==> src/rtl/alu_share_ctrl.sv <==
// alu_share_ctrl: round-robin sequencer sharing one combinational ALU between two requesters.
//   clk, rst_n              clock, synchronous active-low reset
//   req_valid/req_ready     per-requester request handshake (bit i = requester i)
//   req_op/req_a/req_b      packed per-requester op code and operands
//   rsp_valid/rsp_ready     per-requester response handshake
//   rsp_q/rsp_cmp/rsp_err   shared response bus, qualified by rsp_valid
//   alu_s/alu_a/alu_b       latched op and operands driven to the ALU
//   alu_q/alu_cmp           ALU result and compare flag
module alu_share_ctrl #(
  parameter int DATA_W = 32,
  parameter int OP_W = 6
) (
  input  logic                clk,
  input  logic                rst_n,
  input  logic [1:0]          req_valid,
  output logic [1:0]          req_ready,
  input  logic [2*OP_W-1:0]   req_op,
  input  logic [2*DATA_W-1:0] req_a,
  input  logic [2*DATA_W-1:0] req_b,
  output logic [1:0]          rsp_valid,
  input  logic [1:0]          rsp_ready,
  output logic [DATA_W-1:0]   rsp_q,
  output logic                rsp_cmp,
  output logic                rsp_err,
  output logic [OP_W-1:0]     alu_s,
  output logic [DATA_W-1:0]   alu_a,
  output logic [DATA_W-1:0]   alu_b,
  input  logic [DATA_W-1:0]   alu_q,
  input  logic                alu_cmp
);
  typedef enum logic [1:0] {IDLE, EXEC, RESP} state_t;
  state_t state, state_nx;
  logic gnt_id, last_grant, win_id, accept, op_ok;
  function automatic logic legal(input logic [OP_W-1:0] op);
    case (op)
      OP_W'(1), OP_W'(33), OP_W'(29), OP_W'(25), OP_W'(17), OP_W'(5), OP_W'(53),
      OP_W'(21), OP_W'(9), OP_W'(13), OP_W'(3), OP_W'(35), OP_W'(7), OP_W'(39),
      OP_W'(19), OP_W'(51), OP_W'(23), OP_W'(55), OP_W'(27), OP_W'(59),
      OP_W'(31), OP_W'(63): legal = 1'b1;
      default: legal = 1'b0;
    endcase
  endfunction
  // On a tie the requester that did not win last time is granted.
  // req_ready is held low during reset so nothing can handshake.
  always_comb begin
    win_id = (&req_valid) ? ~last_grant : req_valid[1];
    accept = rst_n && (state == IDLE) && (|req_valid);
    req_ready = accept ? (win_id ? 2'b10 : 2'b01) : 2'b00;
    rsp_valid = (state == RESP) ? {gnt_id, ~gnt_id} : 2'b00;
    op_ok = legal(alu_s);
    state_nx = (state == IDLE) ? (accept ? EXEC : IDLE) :
               (state == EXEC) ? RESP :
               (rsp_ready[gnt_id] ? IDLE : RESP);
  end
  always_ff @(posedge clk) begin
    if (!rst_n) state <= IDLE;
    else state <= state_nx;
  end
  always_ff @(posedge clk) begin
    if (!rst_n) begin
      gnt_id <= 1'b0;
      last_grant <= 1'b1;
      alu_s <= '0;
      alu_a <= '0;
      alu_b <= '0;
      rsp_q <= '0;
      rsp_cmp <= 1'b0;
      rsp_err <= 1'b0;
    end else begin
      if (accept) begin
        gnt_id <= win_id;
        last_grant <= win_id;
        alu_s <= win_id ? req_op[2*OP_W-1:OP_W] : req_op[OP_W-1:0];
        alu_a <= win_id ? req_a[2*DATA_W-1:DATA_W] : req_a[DATA_W-1:0];
        alu_b <= win_id ? req_b[2*DATA_W-1:DATA_W] : req_b[DATA_W-1:0];
      end
      // Result capture; an illegal op zeroes the data and raises the error flag.
      if (state == EXEC) begin
        rsp_q <= op_ok ? alu_q : '0;
        rsp_cmp <= op_ok && alu_cmp;
        rsp_err <= ~op_ok;
      end
    end
  end
endmodule

==> config.mk <==
export PLATFORM = asap7
export DESIGN_NAME = alu_share_ctrl
export DESIGN_NICKNAME = d
export VERILOG_FILES = /design/src/rtl/alu_share_ctrl.sv
export SDC_FILE = /design/constraint.sdc
export NUM_CORES = 1
export LEC_CHECK = 0
export BUFFER_PORTS_ARGS = -buffer_cell BUFx2_ASAP7_75t_R
export CORE_ASPECT_RATIO = 0.75
export CORE_MARGIN = 2.5
export CORE_UTILIZATION = 30
export CORNER = WC
export CTS_CLUSTER_DIAMETER = 15
export CTS_CLUSTER_SIZE = 30
export DETAILED_ROUTE_END_ITERATION = 8
export SLEW_MARGIN = 20
export SYNTH_ARGS = -nofsm -noshare
export SYNTH_HDL_FRONTEND = slang
export SYNTH_SLANG_ARGS = --single-unit
==> constraint.sdc <==
# times in ps, capacitances in fF
create_clock -name clk -period 410 [get_ports clk]
set_clock_uncertainty 5 [all_clocks]
set_input_delay 41 -clock clk [delete_from_list [all_inputs] [get_ports clk]]
set_output_delay 41 -clock clk [all_outputs]
set_load 0.5 [all_outputs]
==> metrics.yaml, run 1 <==
critical_path:
  slowest_delay_ps: 90
  path_max_fanout: 4
  cpMaxStageDelayCell: "DFFHQNx1"
  rrSetupSlack_ps: -4
  worst_ep_required_time_ps: 484
  end_kind: "flop"
  start_kind: "flop"
  critPathBufInv: 0
  critPathKind: "flop to flop"
  cp_top_family: "compound AO/OA/AOI/OAI gates"
  cp_common_cell: "OA211x2"
  crit_arrival_ps: 488
  path_cells: "AND3x2 -> OA211x2 -> AO222x2 -> OA211x2 -> AO22x2 -> AOI221x1"
sta:
  min_period_ps: 414.3
  worst_pin_slew_ps: 224.6
  finalSetupViolations: 1
  fin_crit_sh: 1.010
  holdWs_ps: 8.392
  grt_setup_unrepaired: "yes"
  slew_headroom: 0.2980
  layout_setup_ws_ps: -4.275
  final-max-slew-violation-count: 0
  fmax_ghz: 2.414
  hold_viol: 0
cells_and_area:
  diodes: 0
  drive_above_1_share: 0.6591
  final_nets: 1236
  stdcell_count: 1160
  fillers: 1186
  multi_input_area_um2: 32.70
  seqCellArea_um2: 31.78
  area_growth_pct: 56.33
clock_tree:
  cts_root_buf: "BUFx4"
  cts.htree.levels: 3
  clockBufferDepth: 2
  insertion_delay_ps: 101
  cts-buffers-inserted: 9
  clkTransAtPathRegs_ps: 52
  clock_sinks: 109
  cts_tree: "built"
place:
  io_buffers: 286
  dp_cells: 936
  place_ws_ps: 4.288
  post-dp-hpwl_mm: 1.922
  globalplace.congestion: 0.5328
pwr:
  p_leak_nw: 1599
  ir_drop_v: 0.002081
  pwr_density_cell_nw_per_um2: 5197
job:
  cap_violations: 0
logic_synthesis:
  ys_seq_area_frac: 0.4383
  async_flop_share: 0
  yosys.area.top_type: "DFFHQNx1"
  synth_cell_types: 21
  avgSynthCellArea_um2: 0.1263
  yosysTopAreaCellShare: 0.4383
  synthesis.nets: 753
  synth.cell_area_um2: 72.52
  yosys-top-cells-area: "DFFHQNx1, OA21x2, AO22x1"
  post-synth-top-count-cell: "INVx1"
  ys_ff_latch: 109
  yosys_warnings: 1
  syn-instance-count: 574
  synthTopCellsByCount: "INVx1, DFFHQNx1, OA21x2"
  synthFlopType: "DFFHQNx1"
detailed_routing:
  route.detailed.drc: 0
  wl_m2_um: 973
  dr.pass1.iters: 3
  wl_m4_um: 433
  wl_per_cell_um: 2.325
  detail-route-antenna-nets: 0
  drt_wl_total_mm: 2.697
  via_per_inst: 5.996
  drtIter0Drc: 140
  wl_m3_mm: 1.025
  vias: 6955
grt:
  grt_pass1_vias: 6609
  grt.total_usage: 0.07309
  overflow: 0
  grt_pass1_wl_mm: 3.858
  grt_max_degree: 93
die:
  coreArea_um2: 236.5
  dieArea_um2: 423.8
  num_rows: 49
  die-height_um: 18.47
  initial_core_util: 0.3067
  boundaryPins: 287
  dieWidth_um: 22.95
hold_path:
  hp-class: "input port to flop"
status:
  failed_checks: "negative setup slack"
  status: "complete, but fails checks"
-- logic make-up after synthesis --
| kind of cell | share of synthesized area |
|---|---|
| AOI/OAI and AO/OA | 0.2863 |
| buffers and inverters | 0.1124 |
| DFF | 0.4383 |
| and+or+nand+nor | 0.1630 |
-- final timing paths --
check,from,end,cells after the start
worst max-delay path,state[1]$_SDFF_PP0_,op_ok$_DFF_P_,6
worst min-delay path,req_op[7],op_ok$_DFF_P_,5
worst max register to register,state[1]$_SDFF_PP0_,op_ok$_DFF_P_,6
worst min register to register,gnt_id$_SDFFE_PN0P_,gnt_id$_SDFFE_PN0P_,1
-- worst register-to-register path: cells and delay by family (launching register included) --
kind,cells,stage delay [ps]
DFF,1,90
AOI/OAI and AO/OA,5,259
and+or+nand+nor,1,41
-- registers in the layout, indices dropped and copies added, names as in the netlist, 2 cells and up --
name,count
alu_s,6
alu_b,32
alu_a,32
state,2
rsp_q,32
-- cells in the final DEF, fill, tap and decap left out, types with 2 or more instances in the layout --
cell / netlist / layout
OAI21x1: 3 / 3
AO22x1: 53 / 53
AO21x1: 4 / 4
BUFx3: 0 / 5
OA211x2: 7 / 7
CKINVDCx6p67: 0 / 2
BUFx2: 42 / 500
NAND2x1: 3 / 3
OA21x2: 87 / 87
BUFx6f: 1 / 3
INVx1: 113 / 112
BUFx4: 0 / 12
AND3x1: 36 / 35
AO222x2: 14 / 14
INVx5: 0 / 3
DFFHQNx1: 109 / 109
NOR2x1: 36 / 36
BUFx5: 0 / 2
BUFx12f: 0 / 2
OR3x1: 2 / 2
AOI211x1: 2 / 2
AND2x2: 57 / 57
-- per-layer routing --
metal	vias up	part of all wire	global-route usage
M7	-	0	0
M6	0	0	0
M5	2	0.098	0.04286
M4	172	0.16	0.05915
M3	497	0.38	0.1186
M2	3428	0.36	0.1446
M1	2856	-	-
-- what timing repair did --
| action | CTS | global route |
|---|---|---|
| resized for setup | 11 | 2 |
| endpoints found under the setup margin | 3 | 40 |
| hold endpoints to repair | 102 | 2 |
| hold buffers | 193 | 2 |
| cloned | 2 | 1 |
| pin swaps | 3 | 1 |
| setup buffers | 6 | 4 |
-- metrics by stage --
stage | TNS (ps) | power (mW) | cell area [um2] | utilization
5_1_grt | -184.4 | 0.6088 | 113.4 | 0.4794
3_3_place_gp | 0 | 0.4125 | 94.93 | 0.4014
2_1_floorplan | -29.68 | 0.3623 | 72.54 | -
3_5_place_dp | 0 | 0.4124 | 94.93 | 0.4014
4_1_cts | -4.386 | 0.5928 | 112.8 | 0.4770
6_report | -4.275 | 0.5892 | 113.4 | 0.4794
-- power by group --
| part | switching (mW) | total (mW) | leakage (nW) | internal, mW |
|---|---|---|---|---|
| clock | 0.0954 | 0.156 | 37.6 | 0.0606 |
| combinational | 0.0641 | 0.156 | 1270 | 0.0910 |
| sequential | 0.00581 | 0.277 | 287 | 0.271 |
-- area by class of cell --
| type | count | area share |
|---|---|---|
| Clock buffer | 10 | 0.01196 |
| Clock inverter | 6 | 0.01170 |
| Inverter | 113 | 0.04372 |
| Multi-Input combinational cell | 309 | 0.2885 |
| Sequential cell | 109 | 0.2803 |
| Tap cell | 98 | 0.02521 |
| Timing Repair Buffer | 515 | 0.3386 |
Note: power is estimated with default switching activity, not from simulation.
==> run 2: changes to the inputs <==
SKIP_CTS_REPAIR_TIMING = 1   (was unset)
SKIP_LAST_GASP = 1   (was unset)
==> run 2 against run 1 <==
The flow finishes with violations (negative hold slack, negative setup slack). Sequential cell count stayed put. Maximum frequency is 0.87% higher. Cell count is 0.34% higher. Total power is 0.17% higher. Setup slack better by 3.6 ps. Clock power hardly changed. Critical path type unchanged. Critical endpoint unchanged.
==> metrics.yaml, run 2 (synthesized netlist as in run 1, its figures left out) <==
critical_path:
  ff2ff_path_depth: 6  # unchanged
  crit_start: "state[0]$_SDFF_PN0_"
  crit_arrival_ps: 485  # -3 ps
  r2r_start: "state[0]$_SDFF_PN0_"
  timing.rr.end: "op_ok$_DFF_P_"
  end_kind: "flop"
  worst_ep_required_time_ps: 484  # about the same
  start_kind: "flop"
  rrSetupSlack_ps: -0.7  # +4 ps
  crit_path_end: "op_ok$_DFF_P_"
  path_max_fanout: 4  # unchanged
  critPathKind: "flop to flop"
clock_tree:
  cts-buffers-inserted: 9  # unchanged
  clock_sinks: 109  # unchanged
  clockBufferDepth: 2  # unchanged
  cts_root_buf: "BUFx4"
  clkTransAtPathRegs_ps: 53  # about the same
  cts_tree: "built"
  insertion_delay_ps: 101  # about the same
  cts.htree.levels: 3  # unchanged
cells_and_area:
  final_nets: 1240  # +0.32%
  final_cell_mix: "BUFx2, INVx1, DFFHQNx1, OA21x2, AND2x2"
  drive_above_1_share: 0.6595  # about the same
  diodes: 0  # unchanged
  area_growth_pct: 56.78
  multi_input_area_um2: 32.70  # unchanged
  fillers: 1202  # +1.3%
  final_common_cell: "BUFx2"
  fin_area_um2: 113.7  # +0.28%
  final_util: 0.4808  # +0.001356
  seqCellArea_um2: 31.78  # unchanged
  top_regs: "alu_a x32, alu_b x32, rsp_q x32"
sta:
  final-max-slew-violation-count: 0  # unchanged
  slew_headroom: 0.2874  # -0.01058
  fmax_ghz: 2.435  # +0.87%
  tns_ps: -0.7135  # +3.561 ps
  finalSetupViolations: 1  # unchanged
  worst_pin_slew_ps: 228.0  # +3.385 ps
  holdWs_ps: -0.02859  # -8.420 ps
  hold_viol: 1  # +1
  fin_crit_sh: 1.002  # -0.008686
  layout_setup_ws_ps: -0.7135  # +3.561 ps
  min_period_ps: 410.7  # -3.561 ps
  grt_setup_unrepaired: "yes"
place:
  globalplace.congestion: 0.5328  # unchanged
  io_buffers: 286  # unchanged
  placed_area_um2: 94.93  # unchanged
  post-dp-hpwl_mm: 1.922  # unchanged
pwr:
  p_leak_nw: 1606  # +0.48%
  ir_drop_v: 0.001904  # -8.5%
  combPwrFrac: 0.267  # +0.002
  clockPowerShare: 0.264  # about the same
  switching_share: 0.2801  # -0.0005436
  seqPwrFrac: 0.469  # about the same
  p_switching_mw: 0.1653  # about the same
  intPower_mw: 0.4233  # +0.25%
  pwr_density_cell_nw_per_um2: 5191  # -0.11%
  totalPowerFinal_mw: 0.5902  # +0.17%
grt:
  overflow: 0  # unchanged
  grt_max_degree: 93  # unchanged
  grt.total_usage: 0.06538  # -0.007707
  grt_pass1_vias: 5616  # -15%
  grt_pass1_wl_mm: 3.400  # -12%
die:
  boundaryPins: 287  # unchanged
  coreArea_um2: 236.5  # unchanged
  num_rows: 49  # unchanged
  die-height_um: 18.47  # unchanged
  dieArea_um2: 423.8  # unchanged
  dieWidth_um: 22.95  # unchanged
  initial_core_util: 0.3067  # unchanged
detailed_routing:
  drt_wl_total_mm: 2.687  # -0.37%
  route.detailed.drc: 0  # unchanged
  drtIter0Drc: 109  # -22%
  wl_m3_mm: 1.019  # -0.59%
  wl_m4_um: 431  # -0.46%
  vias: 7010  # +0.79%
  via_per_inst: 6.022  # +0.44%
  detail-route-antenna-nets: 0  # unchanged
  wl_m2_um: 970  # -0.31%
  wl_per_cell_um: 2.308  # -0.71%
  dr.pass1.iters: 4  # +1
hold_path:
  hp-class: "input port to flop"
status:
  failed_checks: "negative hold slack, negative setup slack"
  status: "complete, but fails checks"
job:
  cap_violations: 0  # unchanged
## run 2: changes by cell type in the layout (fill, tap and decap cells not counted)
cell    previous run  this run
BUFx2            500       503
INVx2              1         0
INVx1            112       113
BUFx4f             0         1
## run 2: worst max-delay path, cell delays in order (launching register included)
cell and delay [ps]:
DFFHQNx1 88, AND3x2 39, OA211x2 70, AO222x2 68
OA211x2 57, AO22x2 41, AOI221x1 21
## run 2: area by class of cell
| type | count | share of cell area |
|---|---|---|
| multi-input cells | 309 | 0.2876 |
| repair buffers | 519 | 0.3406 |
| well taps | 98 | 0.02513 |
| flip-flops and latches | 109 | 0.2796 |
| clock inverters | 6 | 0.01167 |
| inverters | 113 | 0.04347 |
| clock buffers | 10 | 0.01193 |
## run 2: metrics by stage
step | setup slack [ps] | instances
after floorplan | -29.68 | 574
after CTS | -76.46 | 952
after global placement | 5.154 | 936
after global routing | -12.13 | 1164
final | -0.7135 | 1164
after detailed placement | 4.288 | 936
## run 2: how the worst min path moves through the flow
stage	startpoint	to	cells past startpoint
after global routing	req_a[26]	alu_a[26]$_SDFFE_PN0P_	3
after detailed placement	req_b[54]	alu_b[22]$_SDFFE_PN0P_	2
final	req_a[26]	alu_a[26]$_SDFFE_PN0P_	3
after floorplan	rst_n	gnt_id$_SDFFE_PN0P_	2
after CTS	req_b[44]	alu_b[12]$_SDFFE_PN0P_	2
after global placement	req_a[46]	alu_a[14]$_SDFFE_PN0P_	2
## run 2: power groups by stage
stage	clock [mW]	combinational (mW)	sequential (mW)
after floorplan	0	0.0750	0.287
after global placement	0	0.125	0.287
after detailed placement	0	0.125	0.287
after CTS	0.161	0.125	0.277
after global routing	0.166	0.166	0.278
final	0.156	0.158	0.277
## run 2: layer usage
| layer | up-vias | global-route usage | part of all wire |
|---|---|---|---|
| M1 | 2864 | - | - |
| M2 | 3450 | 0.1278 | 0.36 |
| M3 | 520 | 0.09346 | 0.38 |
| M4 | 174 | 0.06559 | 0.16 |
| M5 | 2 | 0.04408 | 0.099 |
| M6 | 0 | 0 | 0 |
| M7 | - | 0 | 0 |
